===== config.mk =====
export PLATFORM = asap7
export DESIGN_NAME = rns_64_63_47_to_bin
export DESIGN_NICKNAME = d
export VERILOG_FILES = /design/src/rtl/rns_64_63_47_pkg.sv /design/src/rtl/rns_64_63_47_to_bin_mod47_fold.sv /design/src/rtl/rns_64_63_47_to_bin.sv
export SDC_FILE = /design/constraint.sdc
export NUM_CORES = 1
export LEC_CHECK = 0
export ABC_CLOCK_PERIOD_IN_PS = 2070
export BUFFER_PORTS_ARGS = -buffer_cell BUFx4_ASAP7_75t_R
export CORE_ASPECT_RATIO = 0.75
export CORE_MARGIN = 0.5
export CORE_UTILIZATION = 39
export CORNER = TC
export CTS_BUF_LIST = BUFx8_ASAP7_75t_R BUFx16f_ASAP7_75t_R
export DETAILED_ROUTE_END_ITERATION = 8
export MAX_ROUTING_LAYER = M5
export PLACE_DENSITY = 0.64
export SYNTH_ARGS = -nofsm -noshare
export SYNTH_HDL_FRONTEND = slang
export SYNTH_HIERARCHICAL = 1
export SYNTH_MINIMUM_KEEP_SIZE = 0
export SYNTH_SLANG_ARGS = --single-unit
export TNS_END_PERCENT = 10

===== constraint.sdc =====
# times in ps, capacitances in fF
create_clock -name clk -period 2070 [get_ports clk]
set_clock_uncertainty 5 [all_clocks]
set_input_delay 103.5 -clock clk [delete_from_list [all_inputs] [get_ports clk]]
set_output_delay 103.5 -clock clk [all_outputs]
set_load 2 [all_outputs]

===== src/rtl/rns_64_63_47_pkg.sv =====
// ============================================================
// rns_64_63_47_pkg : moduli, inverses, weights and FSM states
// Rev 1.0
// ============================================================
`default_nettype none

package rns_64_63_47_pkg;

  localparam int M_64          = 64;
  localparam int M_63          = 63;
  localparam int M_47          = 47;
  localparam int INV_64_MOD_63 = 1;
  localparam int INV_64_MOD_47 = 36;
  localparam int INV_63_MOD_47 = 3;
  localparam int W3            = 4032;
  localparam int M_TOTAL       = 189504;

  localparam logic [2:0] ST_IDLE = 3'd0;
  localparam logic [2:0] ST_A2   = 3'd1;
  localparam logic [2:0] ST_A3M  = 3'd2;
  localparam logic [2:0] ST_A3F  = 3'd3;
  localparam logic [2:0] ST_ACC  = 3'd4;
  localparam logic [2:0] ST_OUT  = 3'd5;

  typedef enum logic [2:0] {
    S_IDLE = ST_IDLE,
    S_A2   = ST_A2,
    S_A3M  = ST_A3M,
    S_A3F  = ST_A3F,
    S_ACC  = ST_ACC,
    S_OUT  = ST_OUT
  } conv_state_t;

  // (a - b) mod m for a <= 63, b < m, via a 7-bit signed difference
  function automatic logic [5:0] sub_wrap(input logic [5:0] a, input logic [5:0] b,
                                          input logic [5:0] m);
    logic signed [6:0] d;
    d = signed'({1'b0, a}) - signed'({1'b0, b});
    if (d < 0) d = d + signed'({1'b0, m});
    return 6'(d);
  endfunction

  function automatic logic [5:0] red_once(input logic [5:0] a, input logic [5:0] m);
    return (a >= m) ? 6'(a - m) : a;
  endfunction

endpackage

`default_nettype wire


===== src/rtl/rns_64_63_47_to_bin_mod47_fold.sv =====
// ============================================================
// mod47_fold : combinational 12-bit -> mod 47 reduction (64 = 17 mod 47)
// Rev 1.0
// ============================================================
`default_nettype none

module mod47_fold (
  input  logic [11:0] a,
  output logic [5:0]  y
);

  logic [10:0] s1;
  logic [8:0]  s2;
  logic [7:0]  s3;
  logic [6:0]  s4;

  // Each fold replaces hi*64 with hi*17; three folds bring the value under 183
  always_comb begin
    s1 = 11'(a[11:6]) * 11'd17 + 11'(a[5:0]);
    s2 = 9'(s1[10:6]) * 9'd17 + 9'(s1[5:0]);
    s3 = 8'(s2[8:6]) * 8'd17 + 8'(s2[5:0]);
    s4 = (s3 >= 8'd94) ? 7'(s3 - 8'd94) : 7'(s3);
    y  = (s4 >= 7'd47) ? 6'(s4 - 7'd47) : 6'(s4);
  end

endmodule

`default_nettype wire


===== src/rtl/rns_64_63_47_to_bin.sv =====
// ============================================================
// rns_64_63_47_to_bin : multi-cycle MRC reverse converter {64,63,47}
// Rev 1.0 -- optional input range check: RNS_IN_CHECK_EN
// ============================================================
`default_nettype none

module rns_64_63_47_to_bin
  import rns_64_63_47_pkg::*;
#(
  parameter int OUT_W = 18
) (
  input  logic             clk,
  input  logic             rst_n,
  input  logic             in_valid,
  output logic             in_ready,
  input  logic [5:0]       r64,
  input  logic [5:0]       r63,
  input  logic [5:0]       r47,
  output logic             out_valid,
  input  logic             out_ready,
  output logic [OUT_W-1:0] x_out,
  output logic             err
);

  conv_state_t state;
  logic [5:0]  c64, c63, c47;
  logic [5:0]  a1, a2, t, a3;
  logic [17:0] x_reg;

  logic [5:0]  d_t, d_a3, t_next, a3_next;
  logic [11:0] prod_t, prod_a3;
  logic [17:0] x_sum;

  always_comb begin
    d_t     = sub_wrap(c47, red_once(a1, 6'(M_47)), 6'(M_47));
    prod_t  = 12'(d_t) * 12'(INV_64_MOD_47);
    d_a3    = sub_wrap(t, red_once(a2, 6'(M_47)), 6'(M_47));
    prod_a3 = 12'(d_a3) * 12'(INV_63_MOD_47);
    x_sum   = 18'(a1) + (18'(a2) << 6) + 18'(a3) * 18'(W3);
  end

  mod47_fold u_fold_t (
    .a (prod_t),
    .y (t_next)
  );

  mod47_fold u_fold_a3 (
    .a (prod_a3),
    .y (a3_next)
  );

`ifdef RNS_IN_CHECK_EN
  logic flag;
  logic err_reg;

  always_ff @(posedge clk or negedge rst_n) begin
    if (!rst_n) begin
      flag    <= 1'b0;
      err_reg <= 1'b0;
    end else if (state == S_IDLE && in_valid) begin
      flag <= (r63 == 6'd63) || (r47 >= 6'd47);
    end else if (state == S_ACC) begin
      err_reg <= flag;
    end
  end

  assign err = err_reg;
`else
  assign err = 1'b0;
`endif

  always_ff @(posedge clk or negedge rst_n) begin
    if (!rst_n) begin
      state <= S_IDLE;
      c64   <= '0;
      c63   <= '0;
      c47   <= '0;
      a1    <= '0;
      a2    <= '0;
      t     <= '0;
      a3    <= '0;
      x_reg <= '0;
    end else begin
      case (state)
        S_IDLE: begin
          if (in_valid) begin
            c64   <= r64;
            c63   <= r63;
            c47   <= r47;
            state <= S_A2;
          end
        end
        S_A2: begin
          // 64^-1 mod 63 is 1, so a2 is just the wrapped difference
          a1    <= c64;
          a2    <= sub_wrap(c63, red_once(c64, 6'(M_63)), 6'(M_63));
          state <= S_A3M;
        end
        S_A3M: begin
          t     <= t_next;
          state <= S_A3F;
        end
        S_A3F: begin
          a3    <= a3_next;
          state <= S_ACC;
        end
        S_ACC: begin
`ifdef RNS_IN_CHECK_EN
          x_reg <= flag ? '0 : x_sum;
`else
          x_reg <= x_sum;
`endif
          state <= S_OUT;
        end
        S_OUT: begin
          if (out_ready) state <= S_IDLE;
        end
        default: state <= S_IDLE;
      endcase
    end
  end

  assign in_ready  = (state == S_IDLE);
  assign out_valid = (state == S_OUT);

  generate
    if (OUT_W > 18) begin : g_out_pad
      assign x_out = {{(OUT_W-18){1'b0}}, x_reg};
    end else begin : g_out_exact
      assign x_out = x_reg;
    end
  endgenerate

endmodule

`default_nettype wire


==> impl_results.md, run 1 <==
- Worst setup path class: reg2reg
- FILL cells: 1901
- DP Worst Slack: 299 ps
- Num ports: 43
- Worst slew margin: 29.0%
- Area Growth Syn to Fin: 5.46%
- Post-synth top flop: DFFASRHQNx1
- Die X-Extent: 23.8 um
- Clock Tree Buf Depth: 2
- Startpoint types: register
- DRT iter0 DRCs: 305
- Number of buffers added on ports: 41
- Die Area: 429 um2
- Core area: 386 um2
- Final nets: 1365
- First-pass DRT Iterations: 4
- CTS Sinks: 63
- Worst-path clk slew: 14 ps
- Synth top area share: 15.8%
- Largest stage delay on the critical path: 155 ps
- Root Driver: BUFx8
- Hold crit path type: reg2reg
- Multi-input combinational cell area: 117 um2
- Top post-synthesis cells by area: DFFASRHQNx1, XNOR2x2, AO21x1
- Max-slew violations: 0
- DRT Wirelength: 2.76 mm
- Register area: 23.9 um2
- Final min period: 1779 ps
- Synth cell types: 43
- Via Count: 10900
- Synth Warn #: 34
- Vias per cell: 7.65
- Unrepaired setup endpoints after global routing: false
- Crit-path max FO: 15
- Slowest CP cell: FAx1
- GP Congestion: 0.637
- CTS resizes: 0
- Least-Margin Pin Slew: 227 ps
- Post-Synthesis Cells: 1229
- Flops & latches, synth: 63
- Endpoints failing setup: 0
- Avg WL per Cell: 1.93 um
- Final period utilization: 85.9%
- Synthesized area: 151 um2
- Largest net degree at the start of global routing: 64
- Final Hold Viols: 0
- Synth async-reset ratio: 100%
- Sequential area share after synthesis: 15.8%
- H-Tree Depth: 3
- Post-synth top area cell: DFFASRHQNx1
- Max frequency: 0.562 GHz
- Vias in the first global route: 9915
- GRT overflow: 0
- Cts hold-fix bufs: 0
- Antenna cells: 0
- Fraction of layout cells with a size suffix above 1: 34.1%
- Setup_tns: 0 ps
- Worst setup EP type: register
- Worst-Skew Late Latency: 54 ps
- Max-Cap Viols: 0
- CTS tree: done
- Mean Syn Cell Area: 0.123 um2
- DP HPWL: 2.24 mm
- Die Y: 18.1 um
- Worst path most repeated cell: AO21x1
- Initial Util: 39.2%
- Gr usage total: 10.2%
- Row count: 63
- CTS Buf Count: 9
- Post-CTS Repair Setup Buffers: 0
- Final setup margin: 291 ps
- Post-Route Utilization: 41.4%
- Outcome: finished, final reports clean
- Final ANT Viol Nets: 0
- Worst EP required: 2100 ps
- # DRC: 0
- First-pass GRT wire length: 4.58 mm
- WP data arrival: 1809 ps
cell type report:
cell class	instances	share of cell area (%)
Tap cell	126	2.30
Clock buffer	10	1.10
Timing Repair Buffer	41	2.62
Multi-Input combinational cell	994	73.5
Sequential cell	63	15.0
Tie cell	75	2.05
Clock inverter	6	0.265
Inverter	117	3.20
registers in the layout, indices dropped and copies added, names as in the netlist:
register,count
a1,6
a2,6
a3,6
c47,6
c63,6
c64,6
state,3
t,6
x_out,18
routing by layer:
layer | wire length [um] | vias to the layer above | GRT usage, %
M1 | - | 4291 | -
M2 | 1200 | 6111 | 20.6
M3 | 1320 | 505 | 15.3
M4 | 218 | 41 | 1.54
M5 | 21 | 0 | 0.660
M6 | 0 | 0 | -
M7 | 0 | - | -
placed cells by master (no fill, tap or decap), types with 4 or more instances in the layout:
| master | instances |
|---|---|
| OR2x2 | 44 |
| OA22x2 | 4 |
| TIELOx1 | 12 |
| AND2x2 | 67 |
| AO22x1 | 10 |
| NAND2x1 | 76 |
| OR4x1 | 26 |
| AND5x1 | 7 |
| XOR2x2 | 41 |
| AOI22x1 | 9 |
| AO221x1 | 15 |
| AND4x1 | 26 |
| AO31x2 | 8 |
| OR3x1 | 42 |
| NOR2x1 | 77 |
| NOR3x1 | 13 |
| AND3x1 | 60 |
| OA21x2 | 56 |
| FAx1 | 42 |
| AO211x2 | 7 |
| AOI21x1 | 24 |
| INVx1 | 117 |
| AO22x2 | 5 |
| XNOR2x1 | 11 |
| OA31x2 | 15 |
| BUFx8 | 10 |
| OA33x2 | 4 |
| MAJx2 | 14 |
| OA211x2 | 33 |
| OR5x1 | 7 |
| AOI211x1 | 8 |
| TIEHIx1 | 63 |
| OAI21x1 | 23 |
| BUFx4 | 41 |
| AO32x1 | 11 |
| NAND3x1 | 13 |
| XNOR2x2 | 88 |
| AO21x1 | 100 |
| DFFASRHQNx1 | 63 |
cells in the mapped netlist (9+ instances only):
cell type,n
BUFx2,34
OA211x2,33
XNOR2x1,11
BUFx6f,14
NOR3x1,13
DFFASRHQNx1,63
OA31x2,15
OA21x2,56
OR3x1,42
OR4x1,26
AND3x1,60
NAND2x1,76
XNOR2x2,88
OAI21x1,23
NAND3x1,13
AO221x1,15
AND4x1,26
AO32x1,11
AND2x2,67
AOI22x1,9
MAJx2,14
XOR2x2,41
AO22x1,10
FAx1,42
AO21x1,100
AOI21x1,24
OR2x2,44
INVx1,117
NOR2x1,77
cells by family after synthesis:
logic type,Yosys count,share of synthesized area [%]
other cells,2,0.0578
flops,63,15.8
fa+ha+maj,56,6.88
simple gates,458,28.5
xor+xnor,140,14.9
buf+inv,170,6.65
compound gates,340,27.2
worst max-delay path, delay by kind of cell (launching register included):
kind,cells,cell delay [ps]
compound gates,17,604
xor+xnor,3,115
fa+ha+maj,6,400
buf+inv,3,94
flops,1,108
simple gates,14,421
final timing paths:
| check | startpoint | end | slack (ps) | cells after the start |
|---|---|---|---|---|
| setup / recovery | a2[2]$_DFFE_PN0P_ | a3[3]$_DFFE_PN0P_ | 291 | 43 |
| hold / removal | x_out[15]$_DFFE_PN0P_ | x_out[15]$_DFFE_PN0P_ | 53 | 1 |
| setup reg to reg | a2[2]$_DFFE_PN0P_ | a3[3]$_DFFE_PN0P_ | 291 | 43 |
| hold reg to reg | x_out[15]$_DFFE_PN0P_ | x_out[15]$_DFFE_PN0P_ | 53 | 1 |
| max in group asynchronous | rst_n | c47[2]$_DFFE_PN0P_ | 1941 | 1 |
| min in group asynchronous | rst_n | a3[2]$_DFFE_PN0P_ | 67 | 1 |
through the flow:
stage,hold WS (ps),area [um2],std cells
finish,52.9,160,1432
global placement,52.0,158,1416
floorplan,49.8,155,1302
CTS,54.4,160,1432
global route,55.3,160,1432
detailed placement,54.6,158,1416
Power of run 1 is left out: the tool's default activity adds up to more than one toggle a clock period on the data nets, which glitch-free logic cannot reach.
==> inputs of run 2 (changes only) <==
BUFFER_PORTS_ARGS = -buffer_cell BUFx2_ASAP7_75t_R   (was -buffer_cell BUFx4_ASAP7_75t_R)
==> run 2 against run 1 <==
Worst hold slack lost 0.93 ps. Clock-buffer cell count is the same. Critical path depth is the same. Final cell count is the same. Design area shrank 0.77%. Worst setup slack lost 5.2 ps. Via count shrank 0.41%. Die area is the same. Non-clock buffer count grew 1. Sequential share of layout area grew 0.12 points. Critical path type unchanged. Largest cell class unchanged.
==> impl_results.md, run 2 (synthesis gave the netlist of run 1 again) <==
- Commonest non-fill, non-tap cells in the layout: INVx1, AO21x1, XNOR2x2, NOR2x1, NAND2x1
- Worst path most repeated cell: AO21x1
- Via Count: 10900
- First-pass DRT Iterations: 4
- Cts hold-fix bufs: 0
- Worst setup path class: reg2reg
- Final Hold Viols: 0
- Worst-Skew Late Latency: 54 ps
- Worst EP required: 2101 ps
- Outcome: finished, final reports clean
- GP Congestion: 0.609
- First-pass GRT wire length: 4.62 mm
- Final nets: 1366
- DRT Wirelength: 2.77 mm
- Largest register FFs: 18
- Initial Util: 39.2%
- Avg WL per Cell: 1.93 um
- Crit-path max FO: 15
- Num ports: 43
- Antenna cells: 0
- Number of buffers added on ports: 41
- Max-Cap Viols: 0
- Worst slew margin: 27.6%
- Gr usage total: 10.3%
- H-Tree Depth: 3
- CTS Buf Count: 9
- Largest net degree at the start of global routing: 64
- Most common cell after layout, fill and taps aside: INVx1
- Final ANT Viol Nets: 0
- Unrepaired setup endpoints after global routing: false
- Startpoint types: register
- Die X-Extent: 23.8 um
- # DRC: 0
- DP HPWL: 2.25 mm
- Row count: 63
- Final min period: 1784 ps
- Slowest CP cell: FAx1
- Worst Hold Path EP: x_out[15]$_DFFE_PN0P_
- CTS tree: done
- Root Driver: BUFx8
- Area Growth Syn to Fin: 4.65%
- CTS resizes: 0
- Largest stage delay on the critical path: 154 ps
- Least-Margin Pin Slew: 232 ps
- Hold crit path type: reg2reg
- Vias per cell: 7.61
- WP data arrival: 1814 ps
- Worst-path clk slew: 15 ps
- Setup_tns: 0 ps
- Final period utilization: 86.2%
- Endpoints failing setup: 0
- Worst R2R Start: a2[2]$_DFFE_PN0P_
- Fraction of layout cells with a size suffix above 1: 34.0%
- Post-CTS Repair Setup Buffers: 0
- HP Start: x_out[15]$_DFFE_PN0P_
- CTS Sinks: 63
- Clock Tree Buf Depth: 2
- Top delay family on crit path: compound AO/OA/AOI/OAI gates
- Worst setup EP type: register
- R2r worst-path depth: 43
- R2R Setup Slk: 286 ps
- GRT overflow: 0
- Vias in the first global route: 9752
- CP Buf/Inv Count: 3
- Die Area: 429 um2
- Max frequency: 0.561 GHz
- DRT iter0 DRCs: 310
- Worst R2R End: a3[3]$_DFFE_PN0P_
- Max-slew violations: 0
- Core area: 386 um2
- Hold path depth: 1
- Die Y: 18.1 um
==> run 2: cell types whose count changed in the layout (fill, tap and decap cells not counted), sizes merged <==
cell	previous run	this run
BUF	51	52
INV	123	122
==> run 2: cell type report <==
cell class	count	area, um2
clock inverter	5	0.306
inverter	117	5.12
tie	75	3.28
multi-input combinational	994	117
sequential	63	23.9
clock buffer	10	1.75
timing repair buffer	42	3.08
tap	126	3.67
fill	1861	227
==> run 2: worst max path at each step <==
stage | startpoint | to | slack, ps | cells past startpoint
global route | a2[2]$_DFFE_PN0P_ | a3[3]$_DFFE_PN0P_ | 223 | 43
CTS | a2[2]$_DFFE_PN0P_ | a3[3]$_DFFE_PN0P_ | 288 | 43
floorplan | a2[2]$_DFFE_PN0P_ | a3[3]$_DFFE_PN0P_ | 422 | 51
detailed placement | a2[2]$_DFFE_PN0P_ | a3[3]$_DFFE_PN0P_ | 292 | 43
finish | a2[2]$_DFFE_PN0P_ | a3[3]$_DFFE_PN0P_ | 286 | 43
global placement | a2[2]$_DFFE_PN0P_ | a3[3]$_DFFE_PN0P_ | 326 | 43
==> run 2: layer usage <==
layer | GRT usage [%] | wire, um | vias up
M1 | - | - | 4290
M6 | - | 0 | 0
M2 | 21.3 | 1200 | 6092
M5 | 0.852 | 24 | 0
M4 | 1.35 | 212 | 40
M7 | - | 0 | -
M3 | 15.1 | 1320 | 481
==> run 2: through the flow <==
step | setup WS [ps] | cell area, um2 | util, % | cells | hold WS (ps)
floorplan | 422 | 155 | - | 1302 | 49.8
global placement | 326 | 156 | 40.5 | 1417 | 51.8
detailed placement | 292 | 156 | 40.5 | 1417 | 53.3
CTS | 288 | 158 | 41.1 | 1432 | 53.0
global route | 223 | 158 | 41.1 | 1432 | 54.0
finish | 286 | 158 | 41.1 | 1432 | 52.0
==> run 2: worst register-to-register path, delay by kind of cell, from the launching register on <==
family | cells | stage delay (ps)
AO/OA/AOI/OAI | 17 | 609
AND/OR/NAND/NOR | 14 | 426
adder cells (fa/ha/maj) | 6 | 403
XOR/XNOR | 3 | 117
flip-flops | 1 | 109
buffers and inverters | 3 | 97
Power of run 2 is left out for the same reason.
==> inputs of run 3 (changes only) <==
BUFFER_PORTS_ARGS = -buffer_cell BUFx4_ASAP7_75t_R   (was -buffer_cell BUFx2_ASAP7_75t_R)
CORE_UTILIZATION = 37   (was 39)
PLACE_DENSITY = 0.62   (was 0.64)
==> run 3 against run 2 <==
Wire length is 2.3% higher. Fmax is 0.50% lower. Utilization is 1.3 points lower. Die area is 5.1% higher. Via count is 1.4% higher. Non-clock buffer count is 1 lower. First-iteration DRC count is 3.2% lower. Design area is 0.84% higher.
==> impl_results.md, run 3 (synthesis gave the netlist of run 1 again) <==
- CTS resizes: 0
- CTS Buf Count: 9
- Least-Margin Pin Slew: 232 ps
- Setup_tns: 0 ps
- Die Y: 18.5 um
- Endpoints failing setup: 0
- CTS tree: done
- # DRC: 0
- Crit-path max FO: 15
- DRT Wirelength: 2.83 mm
- Root Driver: BUFx8
- Worst Hold Path EP: x_out[15]$_DFFE_PN0P_
- Final Hold Viols: 0
- Num ports: 43
- First-pass GRT wire length: 4.63 mm
- DRT iter0 DRCs: 300
- Via Count: 11100
- Worst slew margin: 27.5%
- Outcome: finished, final reports clean
- Fraction of layout cells with a size suffix above 1: 33.9%
- Final ANT Viol Nets: 0
- Vias per cell: 7.71
- R2r worst-path depth: 43
- Largest register FFs: 18
- Initial Util: 37.6%
- Max frequency: 0.558 GHz
- Final min period: 1793 ps
- Slowest CP cell: FAx1
- Worst setup EP type: register
- Antenna cells: 0
- Hold crit path type: reg2reg
- Worst path most repeated cell: AO21x1
- Gr usage total: 9.87%
- HP Start: x_out[15]$_DFFE_PN0P_
- Unrepaired setup endpoints after global routing: false
- Number of buffers added on ports: 41
- Worst setup path class: reg2reg
- Core area: 402 um2
- Row count: 64
- Largest stage delay on the critical path: 157 ps
- Commonest non-fill, non-tap cells in the layout: INVx1, AO21x1, XNOR2x2, NOR2x1, NAND2x1
- Die X-Extent: 24.4 um
- Max-Cap Viols: 0
- Final nets: 1365
- GRT overflow: 0
- Area Growth Syn to Fin: 5.53%
- H-Tree Depth: 3
- Clock Tree Buf Depth: 2
- Die Area: 451 um2
- Startpoint types: register
- Worst-Skew Late Latency: 55 ps
- First-pass DRT Iterations: 4
- Final period utilization: 86.6%
- DP HPWL: 2.28 mm
- Post-CTS Repair Setup Buffers: 0
- Cts hold-fix bufs: 0
- Avg WL per Cell: 1.97 um
- Worst-path clk slew: 15 ps
- Vias in the first global route: 9664
- Worst R2R Start: a2[2]$_DFFE_PN0P_
- WP data arrival: 1825 ps
- R2R Setup Slk: 277 ps
- Worst EP required: 2102 ps
- CTS Sinks: 63
- GP Congestion: 0.632
- Largest net degree at the start of global routing: 64
- Hold path depth: 1
- Max-slew violations: 0
- Worst R2R End: a3[3]$_DFFE_PN0P_
- Most common cell after layout, fill and taps aside: INVx1
## run 3: worst max-delay path by stage
stage / startpoint / cells after the start / slack [ps] / to
after floorplan: a2[2]$_DFFE_PN0P_ / 51 / 422 / a3[3]$_DFFE_PN0P_
after global placement: a2[2]$_DFFE_PN0P_ / 43 / 325 / a3[3]$_DFFE_PN0P_
after detailed placement: a2[2]$_DFFE_PN0P_ / 43 / 286 / a3[3]$_DFFE_PN0P_
after CTS: a2[2]$_DFFE_PN0P_ / 43 / 282 / a3[3]$_DFFE_PN0P_
after global routing: a2[2]$_DFFE_PN0P_ / 43 / 211 / a3[3]$_DFFE_PN0P_
final: a2[2]$_DFFE_PN0P_ / 43 / 277 / a3[3]$_DFFE_PN0P_
## run 3: worst max-delay path, delay by kind of cell (launching register included)
family	cells	cell delay, ps
xor gates and xnor gates	3	115
and+or+nand+nor	14	421
DFF	1	109
adders and majority gates	6	409
AOI/OAI and AO/OA	17	605
buffers and inverters	3	98
## run 3: stage by stage
| step | hold WS (ps) | instances | utilization (%) | worst slack [ps] | area, um2 |
|---|---|---|---|---|---|
| after global placement | 51.9 | 1418 | 39.2 | 325 | 158 |
| final | 52.4 | 1434 | 39.7 | 277 | 160 |
| after global routing | 54.5 | 1434 | 39.7 | 211 | 160 |
| after CTS | 53.0 | 1434 | 39.7 | 282 | 160 |
| after floorplan | 49.8 | 1302 | - | 422 | 155 |
| after detailed placement | 53.3 | 1418 | 39.2 | 286 | 158 |
## run 3: cell type report
type / count / area, um2
fillers: 1988 / 242
multi-input cells: 994 / 117
flip-flops and latches: 63 / 23.9
inverters: 117 / 5.12
repair buffers: 41 / 4.18
well taps: 128 / 3.73
tie cells: 75 / 3.28
clock buffers: 11 / 1.92
clock inverters: 5 / 0.292
## run 3: routing by layer
layer	global-route usage (%)	up-vias	wire length (um)
M1	-	4287	-
M2	20.7	6277	1270
M3	14.1	438	1340
M4	1.36	50	195
M5	0.912	0	29
M6	-	0	0
M7	-	-	0
Power of run 3 is left out for the same reason.
